<file path="src/rtl/param_sync_fifo_pkg.sv">
// Shared constants and helpers for the parametrised single-clock FIFO.
// Optional build macro: FIFO_FWFT_EN (first-word-fall-through read path).
package param_sync_fifo_pkg;

    // Default geometry, matching the previous 8-bit, 8-deep buffer.
    localparam int DEF_DATA_WIDTH = 8;
    localparam int DEF_DEPTH      = 8;

    // Pointer width for a power-of-two depth; never below one bit.
    function automatic int ptr_width(input int depth);
        return (depth < 2) ? 1 : $clog2(depth);
    endfunction

    // Occupancy width: one extra bit so a completely full FIFO is representable.
    function automatic int count_width(input int depth);
        return ptr_width(depth) + 1;
    endfunction

endpackage

</file>
<file path="src/rtl/fifo_mem.sv">
// Storage array for the FIFO: one synchronous write port, one asynchronous read port.
// The contents are deliberately not reset.
module fifo_mem
    import param_sync_fifo_pkg::*;
#(
    parameter int DATA_WIDTH = DEF_DATA_WIDTH,
    parameter int DEPTH      = DEF_DEPTH
) (
    input  logic                          CLK,
    input  logic                          we,
    input  logic [ptr_width(DEPTH)-1:0]   waddr,
    input  logic [DATA_WIDTH-1:0]         wdata,
    input  logic [ptr_width(DEPTH)-1:0]   raddr,
    output logic [DATA_WIDTH-1:0]         rdata
);

    logic [DATA_WIDTH-1:0] mem [DEPTH];

    // Write port: store the word on the rising edge when enabled.
    always_ff @(posedge CLK) begin
        if (we) begin
            mem[waddr] <= wdata;
        end
    end

    assign rdata = mem[raddr];

endmodule

</file>
<file path="src/rtl/param_sync_fifo.sv">
// Parametrised single-clock FIFO with count, almost flags and overflow/underflow pulses.
// Optional build macro: FIFO_FWFT_EN selects first-word-fall-through output;
// without it, reads are registered with one clock of latency.
//
// Handshake: WRITE and READ are requests, not valid/ready pairs. A write is
// taken when WRITE && (!Full || read accepted); a read is taken when
// READ && !Empty. A rejected request is reported by a one-cycle Overflow or
// Underflow pulse. Valid marks a cycle in which DATA_OUT holds a popped word
// (registered mode) or the current head word (FWFT mode); the upstream side
// uses Full/almost_Full as back-pressure.
module param_sync_fifo
    import param_sync_fifo_pkg::*;
#(
    parameter int DATA_WIDTH = DEF_DATA_WIDTH,
    parameter int DEPTH      = DEF_DEPTH,
    parameter int AF_THRESH  = DEPTH - 2,
    parameter int AE_THRESH  = 2
) (
    input  logic                    CLK,
    input  logic                    RESET,
    input  logic [DATA_WIDTH-1:0]   DATA_IN,
    input  logic                    WRITE,
    input  logic                    READ,
    output logic [DATA_WIDTH-1:0]   DATA_OUT,
    output logic                    Valid,
    output logic                    Full,
    output logic                    Empty,
    output logic                    almost_Full,
    output logic                    almost_Empty,
    output logic                    Overflow,
    output logic                    Underflow,
    output logic [$clog2(DEPTH):0]  Count
);

    localparam int PTR_W = ptr_width(DEPTH);
    localparam int CNT_W = count_width(DEPTH);

    logic [PTR_W-1:0]      wr_ptr;
    logic [PTR_W-1:0]      rd_ptr;
    logic [CNT_W-1:0]      count_q;
    logic [DATA_WIDTH-1:0] mem_rdata;
    logic                  rd_acc;
    logic                  wr_acc;

    // Acceptance: a full FIFO still takes a write when a read frees a slot
    // in the same cycle; an empty FIFO never serves a read.
    always_comb begin
        rd_acc = READ && !Empty;
        wr_acc = WRITE && (!Full || rd_acc);
    end

    // Status flags decode from the registered occupancy.
    always_comb begin
        Empty        = (count_q == '0);
        Full         = (count_q == CNT_W'(DEPTH));
        almost_Full  = (count_q >= CNT_W'(AF_THRESH));
        almost_Empty = (count_q <= CNT_W'(AE_THRESH));
        Count        = count_q;
    end

    fifo_mem #(
        .DATA_WIDTH (DATA_WIDTH),
        .DEPTH      (DEPTH)
    ) u_mem (
        .CLK   (CLK),
        .we    (wr_acc),
        .waddr (wr_ptr),
        .wdata (DATA_IN),
        .raddr (rd_ptr),
        .rdata (mem_rdata)
    );

    // Pointers wrap naturally modulo DEPTH; occupancy moves only on an
    // unbalanced write or read.
    always_ff @(posedge CLK or negedge RESET) begin
        if (!RESET) begin
            wr_ptr  <= '0;
            rd_ptr  <= '0;
            count_q <= '0;
        end else begin
            if (wr_acc) begin
                wr_ptr <= wr_ptr + PTR_W'(1);
            end
            if (rd_acc) begin
                rd_ptr <= rd_ptr + PTR_W'(1);
            end
            case ({wr_acc, rd_acc})
                2'b10:   count_q <= count_q + CNT_W'(1);
                2'b01:   count_q <= count_q - CNT_W'(1);
                default: count_q <= count_q;
            endcase
        end
    end

    // Error pulses: last exactly one cycle after the rejected request.
    always_ff @(posedge CLK or negedge RESET) begin
        if (!RESET) begin
            Overflow  <= 1'b0;
            Underflow <= 1'b0;
        end else begin
            Overflow  <= WRITE && Full && !READ;
            Underflow <= READ && Empty;
        end
    end

`ifdef FIFO_FWFT_EN
    // Head word falls through; zero is shown while nothing is stored.
    always_comb begin
        Valid    = !Empty;
        DATA_OUT = Valid ? mem_rdata : '0;
    end
`else
    // Registered read: popped word appears one clock after the accepted read
    // and holds until the next one.
    always_ff @(posedge CLK or negedge RESET) begin
        if (!RESET) begin
            DATA_OUT <= '0;
            Valid    <= 1'b0;
        end else begin
            Valid <= rd_acc;
            if (rd_acc) begin
                DATA_OUT <= mem_rdata;
            end
        end
    end
`endif

endmodule
</file>
<file path="config.mk">
export PLATFORM = asap7
export DESIGN_NAME = param_sync_fifo
export DESIGN_NICKNAME = d
export VERILOG_FILES = /design/src/rtl/param_sync_fifo_pkg.sv /design/src/rtl/fifo_mem.sv /design/src/rtl/param_sync_fifo.sv
export SDC_FILE = /design/constraint.sdc
export NUM_CORES = 1
export LEC_CHECK = 0
export ABC_CLOCK_PERIOD_IN_PS = 390
export BUFFER_PORTS_ARGS = -buffer_cell BUFx4_ASAP7_75t_R
export CAP_MARGIN = 20
export CORE_MARGIN = 1
export CORE_UTILIZATION = 52
export CORNER = TC
export DETAILED_ROUTE_END_ITERATION = 10
export PLACE_DENSITY = 0.72
export SYNTH_ARGS = -nofsm -noshare
export SYNTH_HDL_FRONTEND = slang
export SYNTH_SLANG_ARGS = --single-unit
</file>
<file path="constraint.sdc">
# times in ps, capacitances in fF
create_clock -name CLK -period 390 [get_ports CLK]
set_clock_uncertainty 10 [all_clocks]
set_input_delay 78 -clock CLK [delete_from_list [all_inputs] [get_ports CLK]]
set_output_delay 78 -clock CLK [all_outputs]
set_load 5 [all_outputs]
</file>
==> results of run 1 <==
-- state kept, by name, summed over array words and instances (netlist names) --
signal / cells
wr_ptr: 3
rd_ptr: 3
u_mem.mem: 64
Valid: 1
Overflow: 1
Count: 4
DATA_OUT: 8
Underflow: 1
-- power by group through the flow --
stage	Clock (mW)	Combinational (mW)	Sequential [mW]
global route	0.163	0.740	0.567
detailed placement	0	0.706	0.572
CTS	0.155	0.708	0.560
finish	0.155	0.710	0.560
global placement	0	0.701	0.570
floorplan	0	0.673	0.546
-- per-layer routing --
| metal | up-vias | wire (um) | GRT usage |
|---|---|---|---|
| M7 | - | 0 | 0 |
| M5 | 0 | 26 | 0.0249 |
| M4 | 27 | 102 | 0.0215 |
| M6 | 0 | 0 | 0 |
| M1 | 1656 | - | - |
| M2 | 2319 | 483 | 0.202 |
| M3 | 242 | 572 | 0.163 |
-- kinds of logic (layout without fill, tap and decap cells) --
kind of cell / after synthesis / after routing / share of synthesized area
buf+inv: 105 / 123 / 0.115
fa+ha+maj: 1 / 1 / 0.00317
simple gates: 140 / 140 / 0.217
other cells: 1 / 21 / 0.000680
flops: 85 / 85 / 0.414
compound gates: 141 / 141 / 0.235
xor+xnor: 6 / 6 / 0.0152
-- worst max path at each step --
stage | startpoint | end | depth (start not counted)
2_1_floorplan | WRITE | Count[2] | 9
3_3_place_gp | WRITE | Count[2] | 8
3_5_place_dp | WRITE | Count[2] | 8
4_1_cts | Count[1] | Full | 3
5_1_grt | Count[1] | Full | 3
6_report | Count[1] | Full | 3
-- cells in the final DEF, fill, tap and decap left out, types with 2 or more instances in the layout --
cell type    count
AND2x2           9
DFFASRHQNx1     21
AOI21x1         10
OA21x2          18
XNOR2x2          4
AND4x2           4
OR4x1           13
OA211x2         21
NOR2x1          20
NAND3x2          4
AND3x1          20
OAI21x1          4
BUFx3            5
OA31x2           8
AO21x2          18
INVx1           71
DFFHQNx1        64
BUFx4           39
AND4x1          25
NAND2x1         38
TIEHIx1         21
OR2x6            2
BUFx2            4
OR3x1            2
OR2x2            2
AO21x1          60
-- cell type report --
cell class	count	area share
inverters	71	0.0453
clock buffers	15	0.0232
clock inverters	1	0.00106
tie cells	21	0.0134
repair buffers	36	0.0531
flip-flops and latches	85	0.388
well taps	80	0.0340
multi-input cells	288	0.442
-- metrics by stage --
| step | power [mW] | hold WS, ps |
|---|---|---|
| floorplan | 1.22 | 42.3 |
| global placement | 1.27 | 44.4 |
| detailed placement | 1.28 | 44.7 |
| CTS | 1.42 | 7.31 |
| global route | 1.47 | 5.96 |
| finish | 1.42 | 7.75 |
-- critical path, stage by stage, from the launching register on --
cell and delay [ps]:
DFFASRHQNx1 95, AND3x1 55, AND2x2 31, BUFx4 29
==> impl_metrics.yaml, run 1 <==
run_status:
  status: "completed"
synthesis:
  ys_seq_area_frac: 0.414
  yosys-top-cells-count: "INVx1 (71), DFFHQNx1 (64), AO21x1 (60), NAND2x1 (38), AND4x1 (25)"
  ys_ff_latch: 85
  async_flop_share: 0.247
  syn_area_per_cell_um2: 0.134
  synth_cells: 479
  netlist_area_um2: 64.4
  yosysWarningCount: 1
  yosysTopAreaCellShare: 0.290
  yosysMostFrequentCell: "INVx1"
  ys_dominant_reg_cell: "DFFHQNx1"
  yosysTopAreaCell: "DFFHQNx1"
  synthTopCellsByArea: "DFFHQNx1 (29%), DFFASRHQNx1 (12%), AO21x1 (8.2%)"
  synth_cell_type_count: 35
clocking:
  cts_hold_buf: 0
  htreeDepth: 3
  cts-root-buf: "BUFx4"
  numCtsBuffers: 9
  clock_path_buffers: 2
  cts.clk_slew.worst_paths_ps: 25
  clock-sinks: 85
  cts_tree: "done"
  clkLatencyLatePin_ps: 64
  post_cts_resized: 0
  cts_post_setup_buffers_inserted: 0
placed_design:
  dpl_cell_area_um2: 66.9
  dpl_worst_slack_ps: 50.3
  place_inst: 581
  hpwl_um: 820
  gp_congestion: 0.524
  io_buffers: 30
finish:
  regArea_um2: 26.6
  area_delta_synth_final_pct: 6.57
  final_util: 0.574
  drive_above_1_share: 0.279
  final_cell_count_no_fill: 597
  finalInstanceArea_um2: 68.6
  multi_input_area_um2: 30.3
  nets: 525
  antenna_cells: 0
  fill_cells: 655
floorplan:
  die-height_um: 13.1
  row_count: 40
  io_pins: 31
  fp.dieArea_um2: 172
  die_x_um: 13.1
  core_um2: 120
  initial_core_util: 0.538
power:
  p_leak_nw: 52.0
  pwr-share-comb: 0.498
  power_frac_clock: 0.109
  internal-power_mw: 0.875
  irDropWorstVdd_mv: 8.08
  power_frac_seq: 0.393
  p_sw_frac: 0.386
  power.switching_mw: 0.549
  power.density_mw_per_mm2: 20800
timing:
  grt_setup_unrepaired: "false"
  setup_viol: 0
  slew_violations: 0
  fin_crit_sh: 0.934
  tightest_slew_ps: 159
  fmax_mhz: 2750
  hold_viol_final: 0
  min_period_ps: 364
  setup_slack_ps: 25.8
  setup_tns_ps: 0
  max_slew_margin: 0.504
worst_setup_path:
  critPathMaxFanout: 8
  r2r-end: "Count[2]"
  start_kind: "flip-flop"
  worstSetupPathType: "reg -> out"
  reg2reg_setup_slack_ps: 53
  r2r_start: "Count[3]"
  r2r_cells: 7
  worstPathArrival_ps: 276
  crit_required_ps: 302
  crit_path_end_kind: "primary output"
route:
  routed_wl_um: 1180
  postRouteAntennaNets: 0
  first_pass_iters: 2
  avgViaCountPerCell: 7.11
  drt_iter0_markers: 96
  vias: 4244
  remaining_drc_errors: 0
  wl_per_cell_um: 1.98
global_routing:
  grt_pass1_wl_um: 1890
  grt_pass1_vias: 3841
  grt_max_degree: 68
  grt.total_usage: 0.0840
  grt.overflow.total: 0
min_path:
  hold_class: "in -> async"
flow_run:
  cap_violations: 0
No activity file was read; power rests on OpenSTA's default activity.
==> inputs of run 2 (changes only) <==
--- a/config.mk
+++ b/config.mk
@@ -12,7 +12,7 @@
 export CORE_UTILIZATION = 52
 export CORNER = TC
 export DETAILED_ROUTE_END_ITERATION = 10
-export PLACE_DENSITY = 0.72
+export PLACE_DENSITY = 0.83
 export SYNTH_ARGS = -nofsm -noshare
 export SYNTH_HDL_FRONTEND = slang
 export SYNTH_SLANG_ARGS = --single-unit
==> run 2 against run 1 <==
Critical path depth unchanged. Cell count up 0.34%. Via count down 1.5%. Worst hold slack worse by 3.3 ps. Clock power down 5%. Critical endpoint unchanged. Largest cell class unchanged.
==> impl_metrics.yaml, run 2 (synthesis results as in run 1) <==
run_status:
  status: "completed"
worst_setup_path:
  r2r_start: "Count[2]"
  r2r_cells: 5
  path_cells: "AND3x1 -> AND2x2 -> BUFx4"
  slowest_stage: "DFFASRHQNx1"
  worstPathArrival_ps: 275
  critPathMaxFanout: 8
  worstSetupPathType: "reg -> out"
  reg2reg_setup_slack_ps: 62
  start_kind: "flip-flop"
  max_stage_delay_ps: 94
  r2r-end: "u_mem.mem[5][4]"
  crit_path_end_kind: "primary output"
  crit_required_ps: 302
finish:
  final_util: 0.574
  area_delta_synth_final_pct: 6.68
  largest_register_ffs: 64
  antenna_cells: 0
  top_register: "u_mem.mem"
  mostFrequentLayoutCells: "INVx1 (71), DFFHQNx1 (64), AO21x1 (60), BUFx4 (39), NAND2x1 (38)"
  regArea_um2: 26.6
  nets: 527
  fill_cells: 590
  multi_input_area_um2: 30.3
  drive_above_1_share: 0.281
  layout_commonest_cell: "INVx1"
power:
  p_leak_nw: 52.2
  power.density_mw_per_mm2: 20600
  irDropWorstVdd_mv: 7.55
global_routing:
  grt.total_usage: 0.0813
  grt.overflow.total: 0
  grt_max_degree: 68
  grt_pass1_wl_um: 1850
  grt_pass1_vias: 3873
timing:
  setup_viol: 0
  fmax_mhz: 2760
  setup_tns_ps: 0
  grt_setup_unrepaired: "false"
  tightest_slew_ps: 153
  fin_crit_sh: 0.930
  setup_slack_ps: 27.1
  min_period_ps: 363
  slew_violations: 0
  max_slew_margin: 0.523
  hold_viol_final: 0
clocking:
  cts_hold_buf: 0
  clkLatencyLatePin_ps: 64
  cts-root-buf: "BUFx4"
  cts.clk_slew.worst_paths_ps: 26
  clock-sinks: 85
  cts_post_setup_buffers_inserted: 0
  cts_tree: "done"
  numCtsBuffers: 9
  clock_path_buffers: 2
  post_cts_resized: 0
  htreeDepth: 3
floorplan:
  io_pins: 31
  core_um2: 120
  die-height_um: 13.1
  initial_core_util: 0.538
  row_count: 40
  die_x_um: 13.1
  fp.dieArea_um2: 172
route:
  drt_iter0_markers: 164
  avgViaCountPerCell: 6.98
  wl_per_cell_um: 1.88
  first_pass_iters: 4
  vias: 4182
  postRouteAntennaNets: 0
  remaining_drc_errors: 0
  routed_wl_um: 1130
placed_design:
  gp_congestion: 0.530
  io_buffers: 30
  dpl_worst_slack_ps: 51.1
  hpwl_um: 803
min_path:
  hold_class: "in -> async"
flow_run:
  cap_violations: 0
-- run 2: cell count changes in the layout (fill, tap and decap cells not counted) --
cell / delta
BUFx2: +1
BUFx3: +2
BUFx8: -1
-- run 2: how the worst max path moves through the flow --
stage,start,to,cells past startpoint
6_report,Count[1],Full,3
5_1_grt,Count[1],Full,3
2_1_floorplan,WRITE,Count[2],9
3_5_place_dp,WRITE,Count[2],8
3_3_place_gp,WRITE,Count[2],8
4_1_cts,Count[1],Full,3
-- run 2: routing by layer --
metal	vias up	GRT usage	routed length (um)
M7	-	0	0
M6	0	0	0
M5	0	0.0291	34
M4	32	0.0165	98
M3	219	0.165	572
M2	2271	0.185	422
M1	1660	-	-
-- run 2: through the flow --
stage | total power, mW | std cells | hold WS [ps] | instance area [um2]
final | 1.42 | 599 | 4.49 | 68.7
after floorplan | 1.22 | 499 | 42.3 | 65.2
after CTS | 1.42 | 599 | 4.61 | 68.7
after detailed placement | 1.28 | 583 | 44.5 | 67.1
after global routing | 1.47 | 599 | 2.01 | 68.7
after global placement | 1.27 | 583 | 43.7 | 67.1
-- run 2: power by group --
group	leakage [nW]	internal (mW)	switching [mW]
Sequential	18.3	0.472	0.0859
Combinational	32.0	0.334	0.377
Clock	1.80	0.0658	0.0824
-- run 2: critical path: cells and delay by family, from the launching register on --
family,cells,cell delay [ps]
buf+inv,1,29
simple gates,2,85
flops,1,94
-- run 2: final cells by class --
class	instances	area share
clock buffer	15	0.0217
clock inverter	1	0.00106
inverter	71	0.0452
multi-input combinational	288	0.441
sequential	85	0.388
tap	80	0.0340
tie	21	0.0134
timing repair buffer	38	0.0556
==> inputs of run 3 (changes only) <==
--- a/config.mk
+++ b/config.mk
@@ -5,14 +5,15 @@
 export SDC_FILE = /design/constraint.sdc
 export NUM_CORES = 1
 export LEC_CHECK = 0
-export ABC_CLOCK_PERIOD_IN_PS = 390
+export ABC_CLOCK_PERIOD_IN_PS = 320
 export BUFFER_PORTS_ARGS = -buffer_cell BUFx4_ASAP7_75t_R
 export CAP_MARGIN = 20
 export CORE_MARGIN = 1
 export CORE_UTILIZATION = 52
 export CORNER = TC
 export DETAILED_ROUTE_END_ITERATION = 10
-export PLACE_DENSITY = 0.83
+export PLACE_DENSITY = 0.86
+export RECOVER_POWER = 25
 export SYNTH_ARGS = -nofsm -noshare
 export SYNTH_HDL_FRONTEND = slang
 export SYNTH_SLANG_ARGS = --single-unit
==> constraint.sdc (replaced) <==
# times in ps, capacitances in fF
create_clock -name CLK -period 320 [get_ports CLK]
set_clock_uncertainty 10 [all_clocks]
set_input_delay 64 -clock CLK [delete_from_list [all_inputs] [get_ports CLK]]
set_output_delay 64 -clock CLK [all_outputs]
set_load 5 [all_outputs]
==> run 3 against run 2 <==
First-iteration DRC count shrank 35%. Critical endpoint unchanged. Sequential share of layout area shrank 1.1 points. Utilization grew 1.6 points. Largest power group unchanged. Die area is the same. Design area grew 2.8%.
==> impl_metrics.yaml, run 3 (synthesis results as in run 1) <==
worst_setup_path:
  cp_num_buf_inv: 2
  worstSetupPathType: "reg -> out"
  r2r-end: "Count[2]"
  crit_required_ps: 246
  start_kind: "flip-flop"
  crit_family: "flip-flops"
  slowest_stage: "DFFASRHQNx1"
  worstPathArrival_ps: 241
  path_cells: "BUFx3 -> AND3x4 -> AND2x2 -> BUFx4f"
  r2r_cells: 7
  max_stage_delay_ps: 66
  reg2reg_setup_slack_ps: 20
  critPathMaxFanout: 7
  r2r_start: "Count[2]"
  crit_path_end_kind: "primary output"
floorplan:
  io_pins: 31
  die-height_um: 13.1
  core_um2: 120
  row_count: 40
  fp.dieArea_um2: 172
  initial_core_util: 0.538
  die_x_um: 13.1
finish:
  antenna_cells: 0
  final_cell_count_no_fill: 610
  multi_input_area_um2: 30.4
  top_register: "u_mem.mem"
  finalInstanceArea_um2: 70.6
  mostFrequentLayoutCells: "INVx1 (70), DFFHQNx1 (64), AO21x1 (60), NAND2x1 (38), BUFx4 (37)"
  layout_commonest_cell: "INVx1"
  drive_above_1_share: 0.302
  nets: 538
  fill_cells: 585
  area_delta_synth_final_pct: 9.72
  final_util: 0.591
  largest_register_ffs: 64
  regArea_um2: 26.6
placed_design:
  dpl_cell_area_um2: 67.7
  dpl_worst_slack_ps: 18.0
  io_buffers: 30
  gp_congestion: 0.541
  hpwl_um: 816
  place_inst: 588
timing:
  tightest_slew_ps: 150
  slew_violations: 0
  fin_crit_sh: 0.986
  grt_setup_unrepaired: "true"
  min_period_ps: 315
  fmax_mhz: 3170
  setup_slack_ps: 4.57
  hold_viol_final: 0
  max_slew_margin: 0.532
  setup_viol: 0
route:
  m3_length_um: 566
  first_pass_iters: 4
  postRouteAntennaNets: 0
  wl_m4_um: 108
  remaining_drc_errors: 0
  m2_length_um: 438
  avgViaCountPerCell: 7.09
  drt_iter0_markers: 107
  vias: 4326
  routed_wl_um: 1150
  wl_per_cell_um: 1.88
global_routing:
  grt.total_usage: 0.0821
  grt.overflow.total: 0
  grt_pass1_vias: 3935
  grt_pass1_wl_um: 1880
  grt_max_degree: 68
flow_run:
  cap_violations: 0
run_status:
  status: "completed"
power:
  totalPowerFinal_mw: 1.82
  power_frac_seq: 0.364
  power_frac_clock: 0.134
  internal-power_mw: 1.15
  power.switching_mw: 0.677
  p_sw_frac: 0.372
  irDropWorstVdd_mv: 11.9
  pwr-share-comb: 0.502
  p_leak_nw: 55.2
  power.density_mw_per_mm2: 25800
clocking:
  cts-root-buf: "BUFx4"
  clkLatencyLatePin_ps: 65
  cts.clk_slew.worst_paths_ps: 26
  clock-sinks: 85
  clock_path_buffers: 2
  htreeDepth: 3
  cts_tree: "done"
  numCtsBuffers: 9
min_path:
  hold_class: "in -> async"
==> run 3: power groups by stage <==
stage / registers [mW] / clock network [mW] / logic, mW
2_1_floorplan: 0.666 / 0 / 0.821
3_3_place_gp: 0.682 / 0 / 0.876
3_5_place_dp: 0.685 / 0 / 0.887
6_report: 0.664 / 0.244 / 0.914
5_1_grt: 0.674 / 0.257 / 0.954
4_1_cts: 0.665 / 0.245 / 0.909
==> run 3: cell type report <==
type | count | share of cell area
Clock buffer | 16 | 0.0328
Tie cell | 21 | 0.0130
Timing Repair Buffer | 49 | 0.0690
Multi-Input combinational cell | 288 | 0.431
Sequential cell | 85 | 0.377
Tap cell | 80 | 0.0330
Inverter | 71 | 0.0442
==> run 3: worst max path at each step <==
stage | from | end | slack (ps) | cells past startpoint
after floorplan | WRITE | Count[2] | 8 | 9
after global placement | WRITE | Count[2] | 23 | 8
after detailed placement | WRITE | Count[2] | 18 | 8
after CTS | Count[3] | Empty | 6 | 3
after global routing | Count[1] | Full | -2 | 4
final | Count[1] | Full | 5 | 4
==> run 3: metrics by stage <==
stage                     hold WS, ps  setup TNS, ps
final                            12.6              0
after global routing             13.1          -2.40
after CTS                        6.66              0
after detailed placement         45.1              0
after global placement           44.5              0
after floorplan                  32.8              0
==> run 3: what timing repair did <==
item	4_1_cts	5_1_grt
gates resized for setup	3	1
endpoints found under the setup margin	4	2
gates cloned	0	0
endpoints found under the hold margin	21	0
pin swaps	1	0
hold buffers	1	0
setup buffers	4	1
==> run 3: metal layers <==
layer,up-vias,part of all wire,global-route usage
M7,-,0,0
M6,0,0,0
M5,0,0.027,0.0249
M4,35,0.094,0.0199
M3,269,0.49,0.159
M2,2339,0.38,0.198
M1,1683,-,-
